$ cat src/rtl/i2s_mic_rx_pkg.sv
// Shared types and helpers for the I2S microphone receiver.
package i2s_pkg;

  // Framer states.
  typedef enum logic [1:0] {
    IDLE,
    HUNT,
    SHIFT,
    SKIP
  } state_t;

  // WS level that selects each channel.
  localparam logic CHANNEL_LEFT  = 1'b0;
  localparam logic CHANNEL_RIGHT = 1'b1;

  // Counter width needed to hold 0..n-1. Used to size the SCK divider,
  // the bit counter and the FIFO pointers.
  function automatic int cnt_width(input int n);
    return (n > 1) ? $clog2(n) : 1;
  endfunction

endpackage

$ cat src/rtl/i2s_mic_rx_sample_fifo.sv
// Synchronous first-word-fall-through FIFO for captured samples.
// A push into a full FIFO is accepted only when a pop frees a slot that cycle.
module sample_fifo
  import i2s_pkg::*;
#(
  parameter int WIDTH = 16,
  parameter int DEPTH = 4
) (
  input  logic             clk,
  input  logic             reset,
  input  logic             push,
  input  logic [WIDTH-1:0] push_data,
  input  logic             pop,
  output logic [WIDTH-1:0] pop_data,
  output logic             full,
  output logic             empty
);

  localparam int AW = cnt_width(DEPTH);

  logic [DEPTH-1:0][WIDTH-1:0] mem;
  logic [AW-1:0]               wr_ptr, rd_ptr;
  logic [AW:0]                 count;
  logic                        do_push, do_pop;

  assign full     = (count == (AW+1)'(DEPTH));
  assign empty    = (count == '0);
  assign pop_data = mem[rd_ptr];
  assign do_pop   = pop && !empty;
  assign do_push  = push && (!full || do_pop);

  // Storage, pointers (wrap naturally, DEPTH is a power of two) and occupancy.
  always_ff @(posedge clk) begin
    if (!reset) begin
      mem    <= '0;
      wr_ptr <= '0;
      rd_ptr <= '0;
      count  <= '0;
    end else begin
      if (do_push) begin
        mem[wr_ptr] <= push_data;
        wr_ptr      <= wr_ptr + AW'(1);
      end
      if (do_pop) rd_ptr <= rd_ptr + AW'(1);
      case ({do_push, do_pop})
        2'b10:   count <= count + (AW+1)'(1);
        2'b01:   count <= count - (AW+1)'(1);
        default: ;
      endcase
    end
  end

endmodule

$ cat src/rtl/i2s_mic_rx.sv
// I2S microphone receiver: generates SCK, frames one channel's MSB-first
// words (1-bit delay after WS edge) and queues them for the next stage.
module i2s_mic_rx
  import i2s_pkg::*;
#(
  parameter int WORD_WIDTH = 16,
  parameter int SCK_DIV    = 8,
  parameter int CHANNEL    = 0,
  parameter int FIFO_DEPTH = 4
) (
  input  logic                  clk,
  input  logic                  reset,
  input  logic                  enable,
  input  logic                  SD,
  input  logic                  WS,
  output logic                  SCK,
  output logic [WORD_WIDTH-1:0] sample_data,
  output logic                  sample_valid,
  input  logic                  sample_ready,
  output logic                  overflow,
  output logic                  frame_err
);

  localparam int   DIV_W   = cnt_width(SCK_DIV);
  localparam int   BIT_W   = cnt_width(WORD_WIDTH);
  localparam int   HALF    = SCK_DIV / 2;
  localparam logic CHAN_WS = (CHANNEL != 0) ? CHANNEL_RIGHT : CHANNEL_LEFT;

  logic [DIV_W-1:0]      div_cnt, div_nxt;
  logic [1:0]            sd_sync, ws_sync;
  logic                  sd_s, ws_s, ws_prev, ws_edge, strobe;
  state_t                state, state_nxt;
  logic [BIT_W-1:0]      bit_cnt;
  logic [WORD_WIDTH-1:0] shreg;
  logic                  shift_en, word_done, word_err;
  logic                  push_q, pop, fifo_full, fifo_empty;

  assign div_nxt = (div_cnt == DIV_W'(SCK_DIV-1)) ? '0 : div_cnt + DIV_W'(1);
  // Last clk of SCK high: data from the mic has been stable since the rise.
  assign strobe  = enable && (div_cnt == DIV_W'(HALF-1));
  assign sd_s    = sd_sync[1];
  assign ws_s    = ws_sync[1];
  assign ws_edge = (ws_s != ws_prev);

  // SCK divider; SCK is registered from the next count so it rises at the wrap.
  always_ff @(posedge clk) begin
    if (!reset || !enable) begin
      div_cnt <= '0;
      SCK     <= 1'b0;
    end else begin
      div_cnt <= div_nxt;
      SCK     <= (div_nxt < DIV_W'(HALF));
    end
  end

  // Two-flop synchronisers for the asynchronous mic pins, plus captured WS.
  always_ff @(posedge clk) begin
    if (!reset) begin
      sd_sync <= '0;
      ws_sync <= '0;
      ws_prev <= 1'b0;
    end else begin
      sd_sync <= {sd_sync[0], SD};
      ws_sync <= {ws_sync[0], WS};
      if (strobe) ws_prev <= ws_s;
    end
  end

  // Framer state register.
  always_ff @(posedge clk) begin
    if (!reset) state <= IDLE;
    else        state <= state_nxt;
  end

  // Framer next state; every WS edge resynchronises to the slot it opens.
  always_comb begin
    state_nxt = state;
    shift_en  = 1'b0;
    word_done = 1'b0;
    word_err  = 1'b0;
    if (!enable) begin
      state_nxt = IDLE;
    end else if (strobe) begin
      case (state)
        IDLE: state_nxt = HUNT;
        HUNT, SKIP: begin
          if (ws_edge) state_nxt = (ws_s == CHAN_WS) ? SHIFT : SKIP;
        end
        SHIFT: begin
          if (ws_edge) begin
            word_err  = 1'b1;
            state_nxt = (ws_s == CHAN_WS) ? SHIFT : SKIP;
          end else begin
            shift_en = 1'b1;
            if (bit_cnt == BIT_W'(WORD_WIDTH-1)) begin
              word_done = 1'b1;
              state_nxt = SKIP;
            end
          end
        end
        default: state_nxt = IDLE;
      endcase
    end
  end

  // Shift register and bit counter; counter restarts whenever a word is not in progress.
  always_ff @(posedge clk) begin
    if (!reset) begin
      shreg   <= '0;
      bit_cnt <= '0;
    end else begin
      if (shift_en) begin
        shreg   <= {shreg[WORD_WIDTH-2:0], sd_s};
        bit_cnt <= bit_cnt + BIT_W'(1);
      end
      if (state_nxt != SHIFT || word_err) bit_cnt <= '0;
    end
  end

  // Push one clk after the final bit (shreg then holds the whole word); sticky flags.
  always_ff @(posedge clk) begin
    if (!reset) begin
      push_q    <= 1'b0;
      overflow  <= 1'b0;
      frame_err <= 1'b0;
    end else begin
      push_q <= word_done;
      if (push_q && fifo_full && !pop) overflow <= 1'b1;
      if (word_err) frame_err <= 1'b1;
    end
  end

  assign sample_valid = !fifo_empty;
  assign pop          = sample_valid && sample_ready;

  sample_fifo #(
    .WIDTH (WORD_WIDTH),
    .DEPTH (FIFO_DEPTH)
  ) u_fifo (
    .clk       (clk),
    .reset     (reset),
    .push      (push_q),
    .push_data (shreg),
    .pop       (pop),
    .pop_data  (sample_data),
    .full      (fifo_full),
    .empty     (fifo_empty)
  );

endmodule

$ cat config.mk
export PLATFORM = asap7
export DESIGN_NAME = i2s_mic_rx
export DESIGN_NICKNAME = d
export VERILOG_FILES = /design/src/rtl/i2s_mic_rx_pkg.sv /design/src/rtl/i2s_mic_rx_sample_fifo.sv /design/src/rtl/i2s_mic_rx.sv
export SDC_FILE = /design/constraint.sdc
export NUM_CORES = 1
export LEC_CHECK = 0
export BUFFER_PORTS_ARGS = -buffer_cell BUFx2_ASAP7_75t_R
export CAP_MARGIN = 20
export CELL_PAD_IN_SITES_DETAIL_PLACEMENT = 1
export CELL_PAD_IN_SITES_GLOBAL_PLACEMENT = 2
export CORE_ASPECT_RATIO = 0.9
export CORE_MARGIN = 1
export CORE_UTILIZATION = 41
export CORNER = TC
export CTS_BUF_LIST = BUFx16f_ASAP7_75t_R
export DETAILED_ROUTE_END_ITERATION = 10
export PLACE_DENSITY = 0.91
export SLEW_MARGIN = 25
export SYNTH_ARGS = -nofsm -noshare
export SYNTH_HDL_FRONTEND = slang
export SYNTH_SLANG_ARGS = --single-unit
$ cat constraint.sdc
# times in ps, capacitances in fF
create_clock -name clk -period 410 [get_ports clk]
set_clock_uncertainty 15 [all_clocks]
set_input_delay 20.5 -clock clk [delete_from_list [all_inputs] [get_ports clk]]
set_output_delay 20.5 -clock clk [all_outputs]
set_load 10 [all_outputs]
==> results of run 1 <==
worst max-delay path, cell delays in order, from the launching register on:
cell	delay, ps
DFFHQNx2	95
BUFx6f	47
NAND2x1	13
OA211x2	36
AO21x1	26
BUFx2	37
how the worst max path moves through the flow:
stage	end	startpoint	slack, ps	cells after the start
after global placement	u_fifo.mem[63]	u_fifo.count[0]	101	5
after floorplan	u_fifo.mem[23]	u_fifo.count[0]	108	7
final	sample_data[11]	u_fifo.rd_ptr[0]	61	5
after CTS	sample_data[11]	u_fifo.rd_ptr[0]	62	5
after detailed placement	u_fifo.mem[53]	u_fifo.count[0]	97	5
after global routing	sample_data[11]	u_fifo.rd_ptr[0]	54	5
what timing repair did:
| action | CTS | global route |
|---|---|---|
| hold endpoints to repair | 6 | 0 |
| hold buffers | 10 | 0 |
| gates resized for setup | 0 | 0 |
metal layers:
metal	up-vias	track usage (%)
M3	173	16.4
M4	36	1.95
M1	1930	-
M2	2727	17.5
M5	0	1.77
M7	-	0
M6	0	0
kinds of logic after synthesis:
family	count (synthesis)
xor gates and xnor gates	7
DFF	105
AOI/OAI and AO/OA	168
and+or+nand+nor	155
buffers and inverters	124
metrics by stage:
stage / hold WS (ps) / util, % / instances / total power, mW
3_5_place_dp: 28.6 / 43.5 / 643 / 0.326
6_report: 5.32 / 46.2 / 669 / 0.611
4_1_cts: 3.46 / 46.2 / 669 / 0.614
5_1_grt: 5.75 / 46.2 / 669 / 0.622
2_1_floorplan: 11.5 / - / 559 / 0.325
3_3_place_gp: 28.3 / 43.5 / 643 / 0.326
cell type report:
type	instances	area, um^2	area share (%)
Clock buffer	10	3.21	4.13
Clock inverter	6	0.598	0.770
Inverter	82	3.59	4.62
Multi-Input combinational cell	330	33.3	42.9
Sequential cell	105	30.6	39.4
Tap cell	90	2.62	3.38
Timing Repair Buffer	46	3.69	4.75
power by group through the flow:
stage / clock (mW) / sequential (mW) / combinational [mW]
after global routing: 0.303 / 0.307 / 0.0124
after global placement: 0 / 0.316 / 0.0101
after detailed placement: 0 / 0.316 / 0.0102
after floorplan: 0 / 0.316 / 0.00918
final: 0.292 / 0.307 / 0.0117
after CTS: 0.294 / 0.308 / 0.0117
cell usage in the layout (no fill, tap or decap), types with 2 or more instances in the layout:
| cell | count |
|---|---|
| AND2x2 | 6 |
| AND3x1 | 9 |
| AND4x1 | 5 |
| AO21x1 | 54 |
| AOI211x1 | 2 |
| AOI21x1 | 3 |
| BUFx16f | 10 |
| BUFx2 | 35 |
| BUFx3 | 8 |
| BUFx6f | 3 |
| DFFHQNx1 | 104 |
| INVx1 | 84 |
| INVx2 | 2 |
| NAND2x1 | 60 |
| NOR2x1 | 26 |
| OA211x2 | 101 |
| OA21x2 | 5 |
| OAI21x1 | 3 |
| OR2x2 | 2 |
| OR3x1 | 38 |
| OR4x1 | 3 |
| XNOR2x2 | 5 |
| XOR2x2 | 2 |
sequential cells by signal, summed over array words and instances (netlist names), 2 cells and up:
name,count
u_fifo.count,3
u_fifo.rd_ptr,2
sd_sync,2
ws_sync,2
shreg,16
div_cnt,3
u_fifo.mem,64
bit_cnt,4
u_fifo.wr_ptr,2
state,2
==> impl_metrics.ini, run 1 <==
[outcome]
outcome = finished, final reports clean

[logic_synthesis]
synth_compound_area_share_pct = 25.5
syn_area_per_cell_um2 = 0.127
synthXorXnorAreaFrac_pct = 1.59
synth_fp_nets = 565
ys_ff_latch = 105
yosys-top-cells-count = DFFHQNx1, OA211x2, INVx1
synthAdderAreaFrac_pct = 0
synth.top_cell.area_share_pct = 43.2
yosysWarnings = 1
yosys.area_share.simple_pct = 20.0
synth_flop_cell = DFFHQNx1
ys_seq_area_share_pct = 43.2
yosysMostFrequentCell = DFFHQNx1
netlist_top_cells_area = DFFHQNx1, OA211x2, NAND2x1, AO21x1, INVx1
syn-instance-count = 559
synthesis.area_um2 = 70.8
synth_cell_types = 27
yosysTopAreaCell = DFFHQNx1
synthArstFlopShare_pct = 0
synth_comb_area_leader = compound AO/OA/AOI/OAI gates

[worst_setup_path]
cp.required_ps = 375
endpoint_kind = primary output
reg2reg_from = u_fifo.count[0]
r2r_end = u_fifo.mem[53]
rrSetupSlack_ps = 90
cp_max_fo = 25
reg2reg_depth = 6
startpoint_type = flip-flop
arrival_ps = 313
crit_type = flip-flop to primary output

[placed_design]
place_area_um2 = 73.1
routabilityCongestion = 0.538
portBuffers = 25
dp_hpwl_um = 882
place_ws_ps = 97.4

[global_route]
grt_max_degree = 88
grt_pass1_wl_um = 2290
first_global_vias = 4683
grt_overflow = 0
grt_usage_pct = 7.78

[power]
swShare_pct = 21.0
p_seq_share_pct = 50.3
intPower_mw = 0.483
p_switching_mw = 0.128
leakagePower_nw = 80.4
combPwrFrac_pct = 1.9
p_per_area_mw_per_mm2 = 7870
clkPwrFrac_pct = 47.8
peakVddDrop_mv = 3.02

[drt]
wl_per_cell_um = 2.12
postRouteAntennaNets = 0
dr_wl_m3_um = 735
drc = 0
wirelength_um = 1420
avgViaCountPerCell = 7.27
dr.max_layer_used = M5
firstDrtPassIters = 4
dr_total_vias = 4866
wl_m4_um = 75
wl_m2_um = 582
drt_iter0_drc = 176

[min_path]
holdPathEnd = frame_err
hold_depth = 3
min_path_type = primary input to flip-flop
hp-start = reset

[final_layout]
antennaDiodeCount = 0
final_area_um2 = 77.7
fill_cells = 1069
area_delta_synth_final_pct = 9.66
final_nets = 580
drive_above_1_share_pct = 32.0

[clocking]
cts-root-buf = BUFx16f
clockBufferDepth = 2
postCtsSetupBuffers = 0
clock_sinks = 105
numCtsBuffers = 9
cts_tree = built
clock_latency_ps = 50
cts_max_level = 3
clk_pin_slew_ps = 13

[floorplan]
core_um2 = 168
rows = 45
fp.dieArea_um2 = 229
io_pins = 26
fp.dieW_um = 15.9
die_h_um = 14.5
initial_utilization_pct = 42.2

[sta]
drv_slew = 0
fin_crit_sh_pct = 85.1
max_slew_margin_pct = 32.7
rsz0062_at_grt = false
tns_ps = 0
fmaxAchievable_mhz = 2870
layout_setup_ws_ps = 61.2
worstMarginPinSlew_ps = 215
setup_viol = 0
hold_violations = 0
final.min_clock_period_ps = 349

[flow_run]
max_cap_viol_count = 0
Note: power is estimated with default switching activity, not from simulation.
==> inputs of run 2 (changes only) <==
--- a/config.mk
+++ b/config.mk
@@ -5,7 +5,7 @@
 export SDC_FILE = /design/constraint.sdc
 export NUM_CORES = 1
 export LEC_CHECK = 0
-export BUFFER_PORTS_ARGS = -buffer_cell BUFx2_ASAP7_75t_R
+export BUFFER_PORTS_ARGS = -buffer_cell BUFx4_ASAP7_75t_R
 export CAP_MARGIN = 20
 export CELL_PAD_IN_SITES_DETAIL_PLACEMENT = 1
 export CELL_PAD_IN_SITES_GLOBAL_PLACEMENT = 2
@@ -13,10 +13,11 @@
 export CORE_MARGIN = 1
 export CORE_UTILIZATION = 41
 export CORNER = TC
-export CTS_BUF_LIST = BUFx16f_ASAP7_75t_R
 export DETAILED_ROUTE_END_ITERATION = 10
 export PLACE_DENSITY = 0.91
 export SLEW_MARGIN = 25
 export SYNTH_ARGS = -nofsm -noshare
 export SYNTH_HDL_FRONTEND = slang
+export SYNTH_HIERARCHICAL = 1
+export SYNTH_MINIMUM_KEEP_SIZE = 0
 export SYNTH_SLANG_ARGS = --single-unit
==> run 2 against run 1 <==
Critical path depth is the same; utilization decreased by 1.4 points; sequential share of layout area shrank 0.14 points; total power is 20% lower; area after synthesis up 2.4%.
==> impl_metrics.ini, run 2 <==
[final_layout]
antennaDiodeCount = 0
mostFrequentLayoutCells = DFFHQNx1, OA211x2, INVx1
top_regs = u_fifo/mem x64, shreg x16, bit_cnt x4
area_delta_synth_final_pct = 7.48
final_nets = 607
largest_reg_flops = 64
final_util_pct = 44.9
largest-register = u_fifo/mem
layout_commonest_cell = DFFHQNx1
drive_above_1_share_pct = 36.0
finalNonFillerCells = 698

[clocking]
cts-root-buf = BUFx4
postCtsSetupBuffers = 0
clock_latency_ps = 67
cts_resized = 0
clock_sinks = 105
clk_pin_slew_ps = 29
cts_hold_buf = 12
clockBufferDepth = 2
cts_max_level = 3
numCtsBuffers = 9
cts_tree = built

[drt]
dr_wl_m3_um = 754
firstDrtPassIters = 4
avgViaCountPerCell = 7.30
dr_total_vias = 5097
wl_m4_um = 87
drc = 0
wl_m2_um = 602
wirelength_um = 1460
drt_iter0_drc = 134
postRouteAntennaNets = 0
wl_per_cell_um = 2.10

[sta]
tns_ps = 0
fin_crit_sh_pct = 92.4
max_slew_margin_pct = 59.2
hold_ws_ps = 11.6
worstMarginPinSlew_ps = 131
setup_viol = 0
drv_slew = 0
rsz0062_at_grt = false
hold_violations = 0
final.min_clock_period_ps = 379
fmaxAchievable_mhz = 2640

[min_path]
holdPathEnd = sd_sync[0]
hold_depth = 5
min_path_type = primary input to flip-flop
hp-start = SD

[global_route]
grt_overflow = 0
grt_max_degree = 67
grt_pass1_wl_um = 2370
grt_usage_pct = 7.79
first_global_vias = 4867

[logic_synthesis]
synthAdderAreaFrac_pct = 0.181
yosysMostFrequentCell = DFFHQNx1
synth_flop_cell = DFFHQNx1
syn_area_per_cell_um2 = 0.125
synthXorXnorAreaFrac_pct = 1.77
synth.top_cell.area_share_pct = 42.2
netlist_top_cells_area = DFFHQNx1, OA211x2, AO21x1, INVx1, OR3x1
ys_seq_area_share_pct = 42.2
syn-instance-count = 582
yosys-top-cells-count = DFFHQNx1, OA211x2, INVx1
synthArstFlopShare_pct = 0
synth_cell_types = 34
yosysWarnings = 33
synthesis.area_um2 = 72.5
ys_ff_latch = 105
synth_compound_area_share_pct = 27.9
yosysTopAreaCell = DFFHQNx1
synth_comb_area_leader = compound AO/OA/AOI/OAI gates
synth_fp_nets = 588
yosys.area_share.simple_pct = 16.4

[flow_run]
max_cap_viol_count = 0

[worst_setup_path]
crit_start = u_fifo/rd_ptr[1]
startpoint_type = flip-flop
rrSetupSlack_ps = 35
reg2reg_from = u_fifo/count[1]
endpoint_kind = primary output
arrival_ps = 343
r2r_end = u_fifo/mem[59]
cp_max_fo = 17
reg2reg_depth = 7
cp.required_ps = 375
crit_type = flip-flop to primary output

[floorplan]
fp.dieW_um = 16.0
initial_utilization_pct = 41.7
core_um2 = 174
fp.dieArea_um2 = 234
rows = 46
io_pins = 26
die_h_um = 14.6

[placed_design]
post-place-cells = 670
portBuffers = 25
dp_hpwl_um = 951
routabilityCongestion = 0.535

[outcome]
outcome = finished, final reports clean

[power]
p_per_area_mw_per_mm2 = 6290
power_mw = 0.490
peakVddDrop_mv = 2.32
leakagePower_nw = 84.9
[run 2: changes by cell type after synthesis, moves of 12 or more]
cell,delta
AO21x1,+29
INVx1,+16
NAND2x1,-35
OR2x2,+15
OR3x1,-12
[run 2: cells by family after synthesis]
kind of cell    Yosys count
xor+xnor                  8
fa+ha+maj                 1
buf+inv                 144
flops                   105
simple gates            130
compound gates          194
[run 2: critical path, cell delays in order, from the launching register on]
cell,delay [ps]
DFFHQNx1,53
BUFx3,33
INVx1,55
OA211x2,66
AO21x1,24
BUFx4,36
[run 2: metal layers]
metal | GRT usage (%) | vias up | part of all wire [%]
M1 | - | 2012 | -
M2 | 17.1 | 2887 | 41
M3 | 16.5 | 168 | 52
M7 | 0 | - | 0
M5 | 1.43 | 0 | 1.3
M4 | 2.50 | 30 | 5.9
M6 | 0 | 0 | 0
[run 2: area by class of cell]
cell class / count / area (um^2)
clock buffers: 15 / 1.76
clock inverters: 1 / 0.0729
fillers: 1105 / 95.8
inverters: 101 / 4.49
multi-input cells: 333 / 33.6
flip-flops and latches: 105 / 30.6
well taps: 92 / 2.68
repair buffers: 51 / 4.71
[run 2: worst max path at each step]
| stage | end | slack [ps] | depth (start not counted) |
|---|---|---|---|
| after CTS | sample_data[10] | 28 | 5 |
| final | sample_data[10] | 31 | 5 |
| after detailed placement | u_fifo/mem[59] | 46 | 7 |
| after floorplan | u_fifo/mem[32] | 20 | 10 |
| after global routing | sample_data[10] | 16 | 5 |
| after global placement | u_fifo/mem[60] | 55 | 7 |
[run 2: through the flow]
step / cell area, um^2 / setup slack [ps]
after floorplan: 72.5 / 20.5
after global placement: 75.2 / 54.9
after detailed placement: 75.2 / 46.3
after CTS: 77.9 / 27.9
after global routing: 77.9 / 15.8
final: 77.9 / 31.2
[run 2: power breakdown]
group	leakage (nW)	switching (mW)	internal (mW)
Combinational	59.5	0.00674	0.00474
Sequential	23.0	0.000729	0.301
Clock	2.28	0.0976	0.0789
Total	84.9	0.105	0.385
==> inputs of run 3 (changes only) <==
--- a/config.mk
+++ b/config.mk
@@ -5,6 +5,7 @@
 export SDC_FILE = /design/constraint.sdc
 export NUM_CORES = 1
 export LEC_CHECK = 0
+export ABC_AREA = 1
 export BUFFER_PORTS_ARGS = -buffer_cell BUFx4_ASAP7_75t_R
 export CAP_MARGIN = 20
 export CELL_PAD_IN_SITES_DETAIL_PLACEMENT = 1
@@ -14,7 +15,8 @@
 export CORE_UTILIZATION = 41
 export CORNER = TC
 export DETAILED_ROUTE_END_ITERATION = 10
-export PLACE_DENSITY = 0.91
+export PLACE_DENSITY = 0.9
+export SKIP_CTS_REPAIR_TIMING = 1
 export SLEW_MARGIN = 25
 export SYNTH_ARGS = -nofsm -noshare
 export SYNTH_HDL_FRONTEND = slang
==> run 3 against run 2 <==
Register-to-register slack gained 16 ps; maximum frequency up 1.9%; cell area is 3.4% higher.
==> impl_metrics.ini, run 3 <==
[outcome]
outcome = finished, final reports clean

[power]
leakagePower_nw = 78.3
peakVddDrop_mv = 1.71
power_mw = 0.504
p_per_area_mw_per_mm2 = 6250

[worst_setup_path]
slowest_delay_ps = 80
slowest_stage = INVx1
endpoint_kind = primary output
crit_chain = INVx1 > BUFx3 > AO21x1 > NAND2x1 > BUFx4
crit_type = flip-flop to primary output
cp_max_fo = 24
cp.required_ps = 375
rrSetupSlack_ps = 51
path_buf_inv = 3
startpoint_type = flip-flop
cpLargestDelayFamily = buffers and inverters
arrival_ps = 336

[floorplan]
initial_utilization_pct = 41.8
rows = 47
die_h_um = 14.9
fp.dieW_um = 16.3
io_pins = 26
fp.dieArea_um2 = 243
core_um2 = 181

[final_layout]
antennaDiodeCount = 0
drive_above_1_share_pct = 21.4
layout_commonest_cell = INVx1
largest_reg_flops = 64
area_delta_synth_final_pct = 6.62
mostFrequentLayoutCells = INVx1, DFFHQNx1, AOI21x1
fill_cells = 1173
largest-register = u_fifo/mem
final_nets = 626
top_regs = u_fifo/mem x64, shreg x16, bit_cnt x4
finalNonFillerCells = 719

[drt]
firstDrtPassIters = 2
wl_per_cell_um = 1.80
drt_iter0_drc = 81
dr_total_vias = 4678
wirelength_um = 1290
avgViaCountPerCell = 6.51
drc = 0
postRouteAntennaNets = 0

[sta]
hold_violations = 0
drv_slew = 0
tns_ps = 0
fmaxAchievable_mhz = 2690
layout_setup_ws_ps = 38.2
setup_viol = 0
fin_crit_sh_pct = 90.7
worstMarginPinSlew_ps = 226
max_slew_margin_pct = 29.5
hold_ws_ps = 12.5
rsz0062_at_grt = false
final.min_clock_period_ps = 372

[placed_design]
routabilityCongestion = 0.517
portBuffers = 25
post-place-cells = 689
place_ws_ps = 52.6
dp_hpwl_um = 874

[global_route]
grt_usage_pct = 6.68
grt_pass1_wl_um = 2120
grt_max_degree = 37
grt_overflow = 0
first_global_vias = 4612

[logic_synthesis]
ys_ff_latch = 105
netlist_top_cells_area = DFFHQNx1, AOI21x1, AO21x1, INVx1, OAI21x1
ys_seq_area_share_pct = 40.5
synth.top_cell.area_share_pct = 40.5
synth_cell_types = 27
synthesis.area_um2 = 75.6
yosysTopAreaCell = DFFHQNx1
yosysMostFrequentCell = INVx1
synth_flop_cell = DFFHQNx1
synthArstFlopShare_pct = 0
syn_area_per_cell_um2 = 0.127
yosysWarnings = 33
synth_fp_nets = 599
yosys-top-cells-count = INVx1, DFFHQNx1, AOI21x1
syn-instance-count = 593

[flow_run]
max_cap_viol_count = 0

[clocking]
numCtsBuffers = 9
cts-root-buf = BUFx4
clock_latency_ps = 67
cts_tree = built
cts_max_level = 3
clock_sinks = 105
clk_pin_slew_ps = 30
clockBufferDepth = 2

[min_path]
min_path_type = primary input to flip-flop
## run 3: changes by cell type in the layout (fill, tap and decap cells not counted), sizes merged, moves of 4 or more
cell	before	now
OA211	101	1
AOI21	2	87
OA21	3	38
OAI21	3	38
OR3	26	2
INV	102	125
OR2	18	0
AND3	16	5
NOR2	21	26
OR4	6	1
BUF	66	62
XNOR2	5	1
XOR2	3	7
## run 3: logic make-up (layout without fill, tap and decap cells)
group | Yosys count | after routing | share of synthesized area [%]
buf+inv | 156 | 188 | 13.3
simple gates | 76 | 76 | 10.1
xor+xnor | 8 | 8 | 1.72
compound gates | 248 | 248 | 34.3
flops | 105 | 105 | 40.5
## run 3: tightest hold or removal path, cell delays in order
cell and delay [ps]:
BUFx2 15, BUFx4 24, BUFx2 18, AND2x2 17
BUFx2 17
## run 3: area by class of cell
type	count	area, um^2	share of cell area (%)
Sequential cell	105	30.6	38.0
Clock inverter	4	0.569	0.706
Inverter	122	5.39	6.70
Clock buffer	12	1.59	1.97
Multi-Input combinational cell	332	34.9	43.3
Timing Repair Buffer	50	4.77	5.92
Tap cell	94	2.74	3.40
## run 3: final timing paths
path | end | depth (start not counted) | from
min reg2reg | shreg[0] | 1 | sd_sync[1]
max reg2reg | u_fifo/mem[22] | 10 | u_fifo/count[2]
max | sample_data[8] | 5 | u_fifo/rd_ptr[1]
min | sd_sync[0] | 5 | SD
## run 3: routing by layer
layer / track usage (%) / wire [um] / vias up
M1: - / - / 1939
M2: 14.7 / 547 / 2584
M3: 13.8 / 656 / 141
M4: 2.53 / 73 / 14
M5: 1.28 / 15 / 0
M6: 0 / 0 / 0
M7: 0 / 0 / -
## run 3: stage by stage
step	area [um^2]	util [%]
after floorplan	75.6	-
after global placement	77.4	42.8
after detailed placement	77.4	42.8
after CTS	79.5	44.0
after global routing	80.6	44.5
final	80.6	44.5
## run 3: power by group
group | total [mW] | internal, mW | switching (mW)
combinational | 0.0193 | 0.00758 | 0.0117
sequential | 0.302 | 0.301 | 0.000795
clock | 0.182 | 0.0782 | 0.104
total | 0.504 | 0.387 | 0.116
